--- config.mk ---
export PLATFORM = ihp-sg13g2
export DESIGN_NAME = mem_port_arbiter
export DESIGN_NICKNAME = d
export VERILOG_FILES = /design/src/rtl/mem_port_arbiter.sv
export SDC_FILE = /design/constraint.sdc
export NUM_CORES = 1
export LEC_CHECK = 0
export ABC_AREA = 1
export BUFFER_PORTS_ARGS = -buffer_cell sg13g2_buf_2
export CORE_ASPECT_RATIO = 2
export CORE_MARGIN = 18
export CORE_UTILIZATION = 46
export DETAILED_ROUTE_END_ITERATION = 6
export GPL_TIMING_DRIVEN = 0
export PLACE_DENSITY_LB_ADDON = 0.15
export SYNTH_ARGS = -nofsm -noshare
export SYNTH_HDL_FRONTEND = slang
export SYNTH_SLANG_ARGS = --single-unit
--- constraint.sdc ---
create_clock -name clk -period 1.4 [get_ports clk]
set_input_delay 0.21 -clock clk [delete_from_list [all_inputs] [get_ports clk]]
set_output_delay 0.21 -clock clk [all_outputs]
set_load 0.02 [all_outputs]
--- src/rtl/mem_port_arbiter.sv ---
// Shared RAM port sequencer: arbitrates instruction fetch against MEM-stage data
// accesses (data first), drives a held ram_ce/ram_ack handshake and aborts on timeout.
module mem_port_arbiter #(
  parameter int          TIMEOUT  = 255,
  parameter logic [31:0] ERR_DATA = 32'hDEAD_BEEF
) (
  input  logic        clk,
  input  logic        rst,
  input  logic        d_ce,
  input  logic        d_we,
  input  logic [31:0] d_addr,
  input  logic [31:0] d_wdata,
  output logic [31:0] d_rdata,
  output logic        d_done,
  output logic        d_stall,
  input  logic        i_ce,
  input  logic [31:0] i_addr,
  output logic [31:0] i_rdata,
  output logic        i_done,
  output logic        i_stall,
  output logic        ram_ce,
  output logic        ram_we,
  output logic [31:0] ram_addr,
  output logic [31:0] ram_wdata,
  input  logic [31:0] ram_rdata,
  input  logic        ram_ack,
  output logic        err
);

  localparam logic [1:0] IDLE = 2'd0;
  localparam logic [1:0] DACC = 2'd1;
  localparam logic [1:0] IACC = 2'd2;

  localparam logic [7:0] TO_LAST = 8'(TIMEOUT - 1);

  logic [1:0]  state_q, state_d;
  logic [7:0]  cnt_q, cnt_d;
  logic        ram_ce_q, ram_ce_d;
  logic        ram_we_q, ram_we_d;
  logic [31:0] ram_addr_q, ram_addr_d;
  logic [31:0] ram_wdata_q, ram_wdata_d;
  logic [31:0] d_rdata_q, d_rdata_d;
  logic [31:0] i_rdata_q, i_rdata_d;
  logic        d_done_q, d_done_d;
  logic        i_done_q, i_done_d;
  logic        err_q, err_d;

  logic d_elig, i_elig;
  logic timed_out, finish;
  logic grant_d, grant_i;

  // A side whose done is high this cycle has just been served and is not re-accepted.
  assign d_elig    = d_ce & ~d_done_q;
  assign i_elig    = i_ce & ~i_done_q;
  assign timed_out = (cnt_q == TO_LAST) & ~ram_ack;
  assign finish    = ram_ack | timed_out;

  always_comb begin
    state_d     = state_q;
    cnt_d       = cnt_q;
    ram_ce_d    = ram_ce_q;
    ram_we_d    = ram_we_q;
    ram_addr_d  = ram_addr_q;
    ram_wdata_d = ram_wdata_q;
    d_rdata_d   = d_rdata_q;
    i_rdata_d   = i_rdata_q;
    d_done_d    = 1'b0;
    i_done_d    = 1'b0;
    err_d       = 1'b0;
    grant_d     = 1'b0;
    grant_i     = 1'b0;

    case (state_q)
      IDLE: begin
        grant_d = d_elig;
        grant_i = ~d_elig & i_elig;
      end
      DACC: begin
        if (finish) begin
          d_done_d = 1'b1;
          err_d    = timed_out;
          if (!ram_we_q)
            d_rdata_d = timed_out ? ERR_DATA : ram_rdata;
          grant_i = i_elig;
        end else begin
          cnt_d = cnt_q + 8'd1;
        end
      end
      IACC: begin
        if (finish) begin
          i_done_d  = 1'b1;
          err_d     = timed_out;
          i_rdata_d = timed_out ? ERR_DATA : ram_rdata;
          grant_d   = d_elig;
        end else begin
          cnt_d = cnt_q + 8'd1;
        end
      end
      default: state_d = IDLE;
    endcase

    // Grants reload the request registers so ram_ce stays high across back-to-back accesses.
    if (grant_d) begin
      state_d     = DACC;
      cnt_d       = 8'd0;
      ram_ce_d    = 1'b1;
      ram_we_d    = d_we;
      ram_addr_d  = d_addr;
      ram_wdata_d = d_we ? d_wdata : 32'd0;
    end else if (grant_i) begin
      state_d     = IACC;
      cnt_d       = 8'd0;
      ram_ce_d    = 1'b1;
      ram_we_d    = 1'b0;
      ram_addr_d  = i_addr;
      ram_wdata_d = 32'd0;
    end else if (finish && state_q != IDLE) begin
      state_d     = IDLE;
      cnt_d       = 8'd0;
      ram_ce_d    = 1'b0;
      ram_we_d    = 1'b0;
      ram_addr_d  = 32'd0;
      ram_wdata_d = 32'd0;
    end
  end

  always_ff @(posedge clk) begin
    if (rst) begin
      state_q     <= IDLE;
      cnt_q       <= 8'd0;
      ram_ce_q    <= 1'b0;
      ram_we_q    <= 1'b0;
      ram_addr_q  <= 32'd0;
      ram_wdata_q <= 32'd0;
      d_rdata_q   <= 32'd0;
      i_rdata_q   <= 32'd0;
      d_done_q    <= 1'b0;
      i_done_q    <= 1'b0;
      err_q       <= 1'b0;
    end else begin
      state_q     <= state_d;
      cnt_q       <= cnt_d;
      ram_ce_q    <= ram_ce_d;
      ram_we_q    <= ram_we_d;
      ram_addr_q  <= ram_addr_d;
      ram_wdata_q <= ram_wdata_d;
      d_rdata_q   <= d_rdata_d;
      i_rdata_q   <= i_rdata_d;
      d_done_q    <= d_done_d;
      i_done_q    <= i_done_d;
      err_q       <= err_d;
    end
  end

  assign ram_ce    = ram_ce_q;
  assign ram_we    = ram_we_q;
  assign ram_addr  = ram_addr_q;
  assign ram_wdata = ram_wdata_q;
  assign d_rdata   = d_rdata_q;
  assign i_rdata   = i_rdata_q;
  assign d_done    = d_done_q;
  assign i_done    = i_done_q;
  assign err       = err_q;
  assign d_stall   = d_ce & ~d_done_q;
  assign i_stall   = i_ce & ~i_done_q;

endmodule
==> After elaboration in Yosys (flattened, before gate mapping) <==
Index checks and enable logic that the tools add are counted.
{ "totals": {"reg_bits": 143, "wordCells": 67} }
{ "op_classes": {"addsub": 1, "eq_ne": 5, "mux": 21, "bitwise": 14, "reduce_logical": 14} }
{ "op_table": {"columns": ["operator", "n"], "rows": [
  ["32-bit 2-to-1 mux", 7],
  ["1-bit 2-to-1 mux", 9],
  ["1-bit inverter", 9],
  ["8-bit by 1-bit adder with 8-bit output, second input constant", 1],
  ["8-bit == test, second input constant", 1],
  ["2-bit OR reduction", 4],
  ["2-bit 2-to-1 mux", 3],
  ["3-bit OR reduction", 2],
  ["1-bit bitwise AND", 4],
  ["4-bit by 1-bit inequality test with 1-bit output, second input constant", 1],
  ["1-bit case mux with 2 select lines", 2],
  ["2-bit AND reduction", 2],
  ["4-bit OR reduction", 1],
  ["3-bit by 1-bit inequality test with 1-bit output, second input constant", 1],
  ["3-bit AND reduction", 1],
  ["3-bit nonzero test", 1],
  ["2-bit by 1-bit == test with 1-bit output, second input constant", 1],
  ["2-bit == test, second input constant", 1],
  ["2-bit logical NOT", 1],
  ["2-bit nonzero test", 1],
  ["1-bit logical AND", 1],
  ["1-bit bitwise OR", 1]
]} }

==> Longest topological paths before layout <==
Gate-level depths: netlist of the first run.
{ "depth": {"ltp_word": 7, "ltp_mapped": 16, "ltp_nobuf": 11} }

==> Worst setup path before layout of the first run <==
Ideal clock, no wire load.
{ "synth_timing": {"kind": "in2reg", "from": "input port ram_ack", "to": "register ram_wdata_q[23], in the netlist ram_wdata[23]", "setup_time_ns": 0.117, "arrival_ns": 1.315, "required_ns": 1.283, "slack_ns": -0.032, "cell_stages": 16, "cell_sequence": "inv_2 nor2b_1 nand3_1 nand2_2 nand2_1 buf_4 nand2_2 buf_8 nand2_2 nor2b_2 buf_4 and2_1 buf_8 buf_8 nand2_2 nand2_1"} }
{ "synth_via": {"elab_chain_cells": 7, "word_cells_on_any_way": 11, "classes_between": "mux (6); bitwise (3); reduce/logical (2)"} }
{ "synth_lines": {"columns": ["item", "line", "source"], "rows": [
  ["start, declared", "26", "input logic ram_ack,"],
  ["1-bit inverter", "55", "assign timed_out = (cnt_q == TO_LAST) & ~ram_ack;"],
  ["1-bit bitwise AND", "55", null],
  ["1-bit bitwise OR (*)", "56", "assign finish = ram_ack | timed_out;"],
  ["1-bit 2-to-1 mux", "79", "if (finish) begin"],
  ["1-bit case mux with 2 select lines", "73", "case (state_q)"],
  ["32-bit 2-to-1 mux", "110", "end else if (grant_i) begin"],
  ["32-bit 2-to-1 mux", "103", "if (grant_d) begin"],
  ["end signal, assigned", "146", "ram_wdata_q <= ram_wdata_d;"],
  ["end, declared", "41", "logic [31:0] ram_wdata_q, ram_wdata_d;"]
]} }
Every way passes the cells marked *; elsewhere a longest branch is shown, timed or not.
A chain may end at the register's enable or synchronous reset.

==> Worst setup path after layout of the first run <==
{ "layout_timing": {"from": "register cnt_q[3]", "to": "register cnt_q[7]"} }
{ "layout_via": {"elab_chain_cells": 6, "word_cells_on_any_way": 12, "classes_between": "add/sub (1); eq/ne (1); mux (4); bitwise (3); reduce/logical (3)"} }
{ "layout_lines": {"columns": ["item", "line", "source"], "rows": [
  ["start, declared", "37", "logic [7:0] cnt_q, cnt_d;"],
  ["start signal, assigned", "142", "cnt_q <= cnt_d;"],
  ["8-bit == test", "55", null],
  ["1-bit bitwise AND", "55", null],
  ["1-bit bitwise OR", "56", null],
  ["1-bit 2-to-1 mux (on tied branches)", "90, 79", null],
  ["1-bit case mux with 2 select lines", "73", null],
  ["4-bit OR reduction (no line)", null, null]
]} }
Several ways; a longest one is shown, not always the timed one.

==> impl_results.md, run 1 <==
* Status: complete, but fails checks
* Failing checks: fanout limit, setup timing
* Main synth FF type: dfrbpq_1
* Setup CP Type: register to register
* Combinational power share at 0.157
* Metal4 Use GR at 0.00721
* Sequential Power Share at 0.464
* Cells after synthesis at 827
* Detail Placement HPWL at 28.5 mm
* CTS sink cnt at 143
* Commonest non-fill, non-tap cell in the layout: buf_2
* Maximum root-to-sink buffer count at 3
* Post-synthesis xor/xnor area fraction at 0.00806
* Row count at 61
* Starting Density at 0.469
* RePlAce Congestion at 0.590
* # setup viols final at 67
* CTS tree: built
* Nets at 1559
* Pin count of the biggest net entering global routing at 17
* Final-report hold violation count at 0
* Routed Antenna Nets at 0
* Syn avg cell area at 15.2 um2
* Mapped Area at 12600 um2
* Least-Margin Pin Slew at 0.257 ns
* Initial DRC count at 483
* Netlist cell types at 23
* Pins over their fanout limit at 1
* Initial antenna violation count at 0
* Final period utilization at 1.07
* Worst EP required at 1.64 ns
* Clock latency on the worst-skew pair at 0.37 ns
* DRC viols at 0
* Power Internal at 10.3 mW
* RSZ-0062 raised after global routing: yes
* Number of global-route vias before repair at 7446
* CP endpoint kind: register
* H-tree levels at 5
* Rel. slew slack at 0.898
* Average vias per placed instance at 5.25
* FMAX at 665 MHz
* Hold Crit Class: input port to register
* Port buffer count at 267
* Synth Warn # at 1
* Die area at 41400 um2
* Compound-Gate Fraction of Synth Area at 0.0856
* Metal2 GRT Util at 0.304
* Via count at 7551
* Data arrival time of the worst path at 1.74 ns
* GR Util Metal3 at 0.179
* Overflow after GRT at 0
* WL final at 37.7 mm
* Maxcap violations at 0
* Net load switching power at 2.67 mW
* CP most frequent cell: nand2_2
* Tot GR Track Use at 0.118
* Buf/Inv on CP at 4
* Peak supply drop at 13300 uV
* Number of synthesized register bits at 143
* Initial DRT Pass Iterations at 5
* CP peak stage delay at 0.19 ns
* Area growth syn-to-layout at 61.3%
* Core area at 26900 um2
* GRT busiest layer: Metal2
* Inserted Clock Buffers at 49
* CTS clk-pin slew, worst paths at 0.03 ns
* Worst-path cell chain: nand2_2 -> nor2_2 -> nand3_1 -> nand2_2 -> buf_8 -> nand2_2 -> nand2_2 -> nand2_2 -> nand2_2 -> nor2_2 -> buf_8 -> buf_16 -> buf_16 -> nand2_2 -> a21oi_1
* Clock Power Share at 0.380
* # diodes at 0
* Lkg Pwr at 590 nW
* First-pass GRT wire length at 54.0 mm
* Fin crit period at 1.50 ns
* Die Y at 270 um
* Fin worst setup slack at -0.104 ns
* Fraction of layout cells with a size suffix above 1 at 0.350
* Final slew viol count at 0
* # IOs at 269
* Power Dens Cells at 639 nW/um2
* Chip Width at 153 um
* Tap Cells at 0
* Skew final at 0.00736 ns
* Design area at 20300 um2
* Most frequent cells in the layout: 291 x buf_2, 143 x tiehi, 136 x dfrbpq_1
* Final core occ at 0.756
* Mux contribution to synthesized area at 0
* Wire per inst at 26.2 um
* Simple-gate area share of the yosys netlist at 0.267
* Largest family of logic cells by synthesized area: simple AND/OR/NAND/NOR gates
* Crit-path slowest cell: dfrbpq_2
* Placed cell area at 16500 um2
* CP delay by family, top: simple AND/OR/NAND/NOR gates
* Sw Ratio at 0.205
* Setup TNS at -3.00 ns
* Crit-path max FO at 8
* Sequential area share after synthesis at 0.556
* Power Total at 13.0 mW
* Clock Tree Root: buf_8
* Crit path launch type: register
state kept, by name, indices dropped and copies added (netlist names):
register and count:
d_rdata 32, i_rdata 32, ram_addr 32, ram_wdata 32, cnt_q 8, state_q 2, d_done 1, err 1
i_done 1, ram_ce 1, ram_we 1
synth_stat cells (4+ instances only):
cell | number | area [um2]
dfrbpq_1 | 143 | 7010
nor2_1 | 127 | 922
nand3_1 | 108 | 980
o21ai_1 | 91 | 826
nand2_1 | 81 | 588
inv_1 | 80 | 435
nor3_1 | 52 | 472
buf_1 | 50 | 363
a21oi_1 | 28 | 254
nor2b_1 | 22 | 200
nand2_2 | 13 | 142
buf_4 | 7 | 102
xnor2_1 | 6 | 87.1
buf_2 | 4 | 36.3
buf_8 | 4 | 94.3
layer usage:
layer | part of all wire | wire length, um | vias up
Metal1 | - | - | 3858
Metal2 | 0.52 | 19500 | 3408
Metal3 | 0.43 | 16200 | 283
Metal4 | 0.051 | 1920 | 2
Metal5 | 0 | 0 | -
stage by stage:
stage	hold WS [ns]	cells	setup WS [ns]
final	0.0209	1438	-0.104
after global routing	-0.00749	1438	-0.187
after CTS	0.000142	1411	-0.0838
after detailed placement	0.279	1295	-1.06
after global placement	0.276	1236	-0.288
after floorplan	0.298	969	-0.00870
layout make-up:
type                            count  area, um2
Sequential cell                   143       7020
Clock inverter                     15       81.6
Fill cell                        1177       6550
Buffer                             57        833
Timing Repair Buffer              413       4540
Inverter                           82        468
Tie cell                          143       1040
Multi-Input combinational cell    536       4860
Clock buffer                       49       1500
cells by family (layout without fill, tap and decap cells):
kind of cell | after synthesis | in the layout
other | 1 | 143
buffers and inverters | 147 | 616
AND/OR/NAND/NOR | 410 | 410
XOR/XNOR | 7 | 7
AO/OA/AOI/OAI | 119 | 119
flip-flops | 143 | 143
worst reg2reg max path: cells and delay by family, from the launching register on:
family / cells / stage delay [ns]
buffers and inverters: 4 / 0.37
AOI/OAI and AO/OA: 1 / 0.10
DFF: 1 / 0.19
and+or+nand+nor: 10 / 0.71
worst paths after layout:
| check | startpoint | to | slack [ns] | cells past startpoint |
|---|---|---|---|---|
| worst max-delay path | cnt_q[3] | cnt_q[7] | -0.10 | 15 |
| worst min-delay path | d_wdata[9] | ram_wdata[9] | 0.02 | 3 |
| worst max register to register | cnt_q[3] | cnt_q[7] | -0.10 | 15 |
| worst min register to register | d_rdata[22] | d_rdata[22] | 0.29 | 2 |
power by group through the flow:
stage	clock network [mW]	logic (mW)	registers (mW)
2_1_floorplan	0	0.660	6.21
3_3_place_gp	0	1.38	6.05
3_5_place_dp	0	1.48	6.06
4_1_cts	4.95	1.73	6.02
5_1_grt	5.16	2.18	6.04
6_report	4.93	2.04	6.02
timing repair:
action | 4_1_cts | 5_1_grt
hold buffers | 20 | 2
gates resized for setup | 134 | 125
pin swaps | 15 | 33
endpoints found under the setup margin | 127 | 135
setup buffers | 39 | 38
gates cloned | 0 | 0
endpoints found under the hold margin | 20 | 2
Note: power is estimated with default switching activity, not from simulation.
==> run 2, diff against run 1 <==
==> constraint.sdc (replaced) <==
create_clock -name clk -period 1.4 [get_ports clk]
set_input_delay 0.07 -clock clk [delete_from_list [all_inputs] [get_ports clk]]
set_output_delay 0.07 -clock clk [all_outputs]
set_load 0.02 [all_outputs]
==> impl_results.md, run 2 (synthesis results as in run 1) <==
* Die area at 41400 um2 (unchanged)
* Filler cells at 865 (-27%)
* Core area at 26900 um2 (unchanged)
* Area growth syn-to-layout at 79.8%
* Fin worst setup slack at -0.185 ns (-0.0803 ns)
* Area of the multi-input gates at 4960 um2 (+1.9%)
* # setup viols final at 76 (+13%)
* Pin count of the biggest net entering global routing at 17 (unchanged)
* CTS sink cnt at 143 (unchanged)
* Power Dens Cells at 599 nW/um2 (-6.3%)
* Least-Margin Pin Slew at 0.301 ns (+0.0444 ns)
* H-tree levels at 5 (unchanged)
* Nets at 1658 (+6.4%)
* CTS tree: built
* Average vias per placed instance at 5.73 (+9.2%)
* Data arrival time of the worst path at 1.82 ns (+0.08 ns)
* Via count at 8811 (+17%)
* Port buffer count at 267 (unchanged)
* Initial DRT Pass Iterations at 5 (unchanged)
* Setup TNS at -8.68 ns (-5.69 ns)
* DRC viols at 0 (unchanged)
* Starting Density at 0.469 (unchanged)
* Final-report hold violation count at 0 (unchanged)
* CTS clk-pin slew, worst paths at 0.03 ns (about the same)
* Tap Cells at 0 (unchanged)
* Hold Crit Class: input port to register
* Status: complete, but fails checks
* Final slew viol count at 0 (unchanged)
* # IOs at 269 (unchanged)
* Crit-path max FO at 8 (unchanged)
* Setup CP Type: register to register
* FMAX at 631 MHz (-5.1%)
* Overflow after GRT at 0 (unchanged)
* Clock latency on the worst-skew pair at 0.37 ns (about the same)
* Sequential Power Share at 0.445 (-0.019)
* Skew final at 0.00602 ns (-0.00134 ns)
* Combinational power share at 0.190 (+0.033)
* Lkg Pwr at 535 nW (-9.3%)
* Placed cell area at 16500 um2 (-0.34%)
* Die Y at 270 um (unchanged)
* Power Internal at 10.7 mW (+3.4%)
* Chip Width at 153 um (unchanged)
* Clock Power Share at 0.365 (-0.015)
* CP endpoint kind: register
* Net load switching power at 2.90 mW (+8.5%)
* Tot GR Track Use at 0.134 (+0.0153)
* Fraction of layout cells with a size suffix above 1 at 0.342 (-0.00891)
* # diodes at 0 (unchanged)
* Pins over their fanout limit at 1 (unchanged)
* RePlAce Congestion at 0.589 (-0.29%)
* Crit path launch type: register
* Most frequent cells in the layout: 280 x buf_2, 143 x tiehi, 136 x dfrbpq_1
* Number of global-route vias before repair at 8070 (+8.4%)
* Rel. slew slack at 0.880 (-0.0177)
* Inserted Clock Buffers at 49 (unchanged)
* Initial antenna violation count at 0 (unchanged)
* Design area at 22700 um2 (+11%)
* Maximum root-to-sink buffer count at 3 (unchanged)
* WL final at 46.3 mm (+23%)
* Sw Ratio at 0.213 (+0.00795)
* Row count at 61 (unchanged)
* Initial DRC count at 714 (+48%)
* Worst EP required at 1.64 ns (about the same)
* First-pass GRT wire length at 60.6 mm (+12%)
* Failing checks: fanout limit, setup timing
* Peak supply drop at 12300 uV (-7.6%)
* Maxcap violations at 0 (unchanged)
* Fin crit period at 1.58 ns (+0.0803 ns)
* RSZ-0062 raised after global routing: yes
* Detail Placement HPWL at 28.6 mm (+0.12%)
* Clock Tree Root: buf_8
* Final period utilization at 1.13 (+0.0574)
* Wire per inst at 30.1 um (+15%)
* Commonest non-fill, non-tap cell in the layout: buf_2
* Routed Antenna Nets at 0 (unchanged)
* Power Total at 13.6 mW (+4.4%)
* Register area at 7020 um2 (unchanged)
run 2: cell types whose count changed in the layout (fill, tap and decap cells not counted), sizes merged:
cell / previous run / this run
dlygate4sd3: 22 / 128
buf: 497 / 490
run 2: final timing paths:
kind	slack (ns)	startpoint	cells after the start	endpoint
setup / recovery	-0.18	cnt_q[5]	14	ram_addr[11]
hold / removal	0.04	rst	3	ram_addr[2]
setup reg to reg	-0.18	cnt_q[5]	14	ram_addr[11]
hold reg to reg	0.28	i_rdata[22]	2	i_rdata[22]
run 2: worst max-delay path, cell delays in order, from the launching register on:
cell	delay (ns)
dfrbpq_2	0.19
nand2_2	0.05
nor2b_1	0.07
nand3_1	0.13
nand2_2	0.09
buf_8	0.09
nand2_1	0.14
inv_1	0.08
a21oi_2	0.06
buf_4	0.11
buf_1	0.09
buf_2	0.13
nand3_1	0.05
nand2_1	0.07
nor2_1	0.10
run 2: power by group through the flow:
stage,Combinational [mW],Sequential (mW),Clock (mW)
floorplan,0.652,6.21,0
global placement,1.37,6.05,0
detailed placement,1.46,6.06,0
CTS,1.86,6.02,4.95
global route,2.72,6.05,5.17
finish,2.58,6.04,4.95
run 2: routing by layer:
layer	GRT usage	wire length, um
Metal2	0.364	23000
Metal3	0.185	18000
Metal4	0.00965	5380
Metal5	0	24
run 2: area by class of cell:
type,instances,area share
Sequential cell,143,0.310
Timing Repair Buffer,507,0.284
Multi-Input combinational cell,536,0.219
Clock buffer,49,0.0664
Buffer,62,0.0515
Tie cell,143,0.0458
Inverter,82,0.0206
Clock inverter,15,0.00360
run 2: what timing repair did:
| item | 4_1_cts | 5_1_grt |
|---|---|---|
| endpoints found under the hold margin | 127 | 1 |
| setup buffers | 31 | 29 |
| pin swaps | 5 | 53 |
| endpoints found under the setup margin | 137 | 138 |
| hold buffers | 126 | 2 |
| gates resized for setup | 155 | 167 |
| cloned | 0 | 0 |
run 2: per-stage QoR:
| step | setup WS [ns] | std cells | hold slack [ns] | utilization |
|---|---|---|---|---|
| after global placement | -0.274 | 1236 | 0.235 | 0.597 |
| final | -0.185 | 1537 | 0.0415 | 0.843 |
| after global routing | -0.248 | 1537 | 0.0257 | 0.843 |
| after floorplan | 0.00133 | 969 | 0.166 | - |
| after detailed placement | -0.994 | 1295 | 0.240 | 0.613 |
| after CTS | -0.128 | 1513 | 0.00100 | 0.785 |
==> run 3, diff against run 2 <==
MAX_ROUTING_LAYER = Metal4   (was not set)
==> impl_results.md, run 3 (synthesis results as in run 1) <==
* Die Y at 270 um (unchanged)
* Final period utilization at 1.17 (+0.0360)
* Crit path launch type: register
* Combinational power share at 0.196 (+0.006)
* Maximum root-to-sink buffer count at 3 (unchanged)
* Nets at 1663 (+0.30%)
* Inserted Clock Buffers at 49 (unchanged)
* Startpoint of the worst hold path: rst
* CP delay by family, top: simple AND/OR/NAND/NOR gates
* Fraction of layout cells with a size suffix above 1 at 0.344 (+0.00278)
* Starting Density at 0.469 (unchanged)
* Failing checks: fanout limit, setup timing
* Fin crit period at 1.64 ns (+0.0504 ns)
* Commonest non-fill, non-tap cell in the layout: buf_2
* CTS sink cnt at 143 (unchanged)
* Overflow after GRT at 0 (unchanged)
* Port buffer count at 267 (unchanged)
* CTS tree: built
* Net load switching power at 3.00 mW (+3.5%)
* Pins over their fanout limit at 1 (unchanged)
* Clock Power Share at 0.364 (about the same)
* Final-report hold violation count at 0 (unchanged)
* First-pass GRT wire length at 60.9 mm (+0.39%)
* Routed Antenna Nets at 0 (unchanged)
* Hold Crit Class: input port to register
* CP peak stage delay at 0.19 ns (about the same)
* # IOs at 269 (unchanged)
* FMAX at 612 MHz (-3.1%)
* Initial DRC count at 772 (+8.1%)
* Filler cells at 835 (-3.5%)
* # diodes at 0 (unchanged)
* Clock latency on the worst-skew pair at 0.37 ns (about the same)
* Row count at 61 (unchanged)
* Status: complete, but fails checks
* Rel. slew slack at 0.900 (+0.0200)
* RSZ-0062 raised after global routing: yes
* Sequential Power Share at 0.440 (-0.005)
* Crit-path slowest cell: dfrbpq_2
* DRC viols at 0 (unchanged)
* WL final at 48.4 mm (+4.6%)
* Wire per inst at 31.4 um (+4.2%)
* Area growth syn-to-layout at 81.2%
* Fin Hold WS at 0.0443 ns (+0.00282 ns)
* Final slew viol count at 0 (unchanged)
* Crit-path max FO at 8 (unchanged)
* Peak supply drop at 9590 uV (-22%)
* Setup TNS at -12.03 ns (-3.34 ns)
* Pin count of the biggest net entering global routing at 17 (unchanged)
* # setup viols final at 101 (+33%)
* Power Total at 13.7 mW (+1.2%)
* Die area at 41400 um2 (unchanged)
* Initial antenna violation count at 0 (unchanged)
* CP most frequent cell: nand2_2
* CTS clk-pin slew, worst paths at 0.03 ns (about the same)
* Least-Margin Pin Slew at 0.251 ns (-0.0503 ns)
* Tap Cells at 0 (unchanged)
* Worst EP required at 1.64 ns (about the same)
* Power Dens Cells at 601 nW/um2 (+0.42%)
* Register area at 7020 um2 (unchanged)
* RePlAce Congestion at 0.737 (+25%)
* Post-Place Setup Slack at -0.994 ns (unchanged)
* CP endpoint kind: register
* Core area at 26900 um2 (unchanged)
* Sw Ratio at 0.218 (+0.00478)
* Power Internal at 10.7 mW (+0.63%)
* Detail Placement HPWL at 28.6 mm (unchanged)
* Buf/Inv on CP at 4 (-1)
* # placed instances at 1295 (unchanged)
* Via count at 8993 (+2.1%)
* Worst-path cell chain: nand2_2 -> nor2b_1 -> nand3_1 -> nand2_2 -> nand2_2 -> nand2_2 -> buf_8 -> buf_2 -> buf_8 -> buf_8 -> nand3_1 -> o21ai_1 -> nor2_2 -> nor2_1
* Number of global-route vias before repair at 8139 (+0.86%)
* H-tree levels at 5 (unchanged)
* Most frequent cells in the layout: 281 x buf_2, 143 x tiehi, 136 x dfrbpq_1
* Fin worst setup slack at -0.235 ns (-0.0504 ns)
* Worst Setup SP: cnt_q[4]
* Skew final at 0.0103 ns (+0.00425 ns)
* Average vias per placed instance at 5.83 (+1.7%)
* Final non-filler cell total at 1542 (+0.33%)
* Data arrival time of the worst path at 1.88 ns (+0.06 ns)
* Tot GR Track Use at 0.186 (+0.0521)
* Setup CP Type: register to register
* Clock Tree Root: buf_8
* Worst flop-to-flop path startpoint: cnt_q[4]
* Area of the multi-input gates at 4960 um2 (about the same)
* Initial DRT Pass Iterations at 5 (unchanged)
* Chip Width at 153 um (unchanged)
* Lkg Pwr at 530 nW (-0.86%)
* Maxcap violations at 0 (unchanged)
==> run 3: through the flow <==
step	utilization	cell area (um2)
global route	0.850	22900
global placement	0.597	16100
finish	0.850	22900
floorplan	-	13600
detailed placement	0.613	16500
CTS	0.785	21100
==> run 3: per-layer routing <==
layer	global-route usage	routed length, um
Metal5	-	0
Metal3	0.186	18600
Metal4	0.0102	5730
Metal2	0.362	24100
==> run 3: what timing repair did <==
action | 4_1_cts | 5_1_grt
endpoints found under the setup margin | 137 | 138
setup buffers | 31 | 34
cloned | 0 | 0
pin swaps | 5 | 46
hold endpoints to repair | 127 | 1
hold buffers | 126 | 2
gates resized for setup | 155 | 183
==> run 3: power by group through the flow <==
stage	clock [mW]	combinational [mW]	sequential (mW)
after floorplan	0	0.652	6.21
after global placement	0	1.37	6.05
after detailed placement	0	1.46	6.06
after CTS	4.95	1.86	6.02
after global routing	5.20	2.82	6.06
final	5.00	2.69	6.04
==> run 3: cell type report <==
cell class                 instances  area share
buffer                            62      0.0530
clock buffer                      49      0.0658
clock inverter                    15     0.00357
inverter                          82      0.0205
multi-input combinational        536       0.217
sequential                       143       0.307
tie                              143      0.0454
timing repair buffer             512       0.288
==> run 3: worst register-to-register path, stage delays in order (launching register included) <==
cell and delay (ns):
dfrbpq_2 0.19, nand2_2 0.06, nor2b_1 0.09, nand3_1 0.14, nand2_2 0.09, nand2_2 0.07
nand2_2 0.06, buf_8 0.08, buf_2 0.09, buf_8 0.09, buf_8 0.08, nand3_1 0.15
o21ai_1 0.14, nor2_2 0.09, nor2_1 0.08
==> run 3: path summary, 6_finish.rpt <==
path                                     end  slack, ns  depth (start not counted)
worst max-delay path            ram_addr[30]      -0.24                         14
worst min-delay path            ram_addr[14]       0.04                          3
worst max register to register  ram_addr[30]      -0.24                         14
worst min register to register   i_rdata[17]       0.28                          2
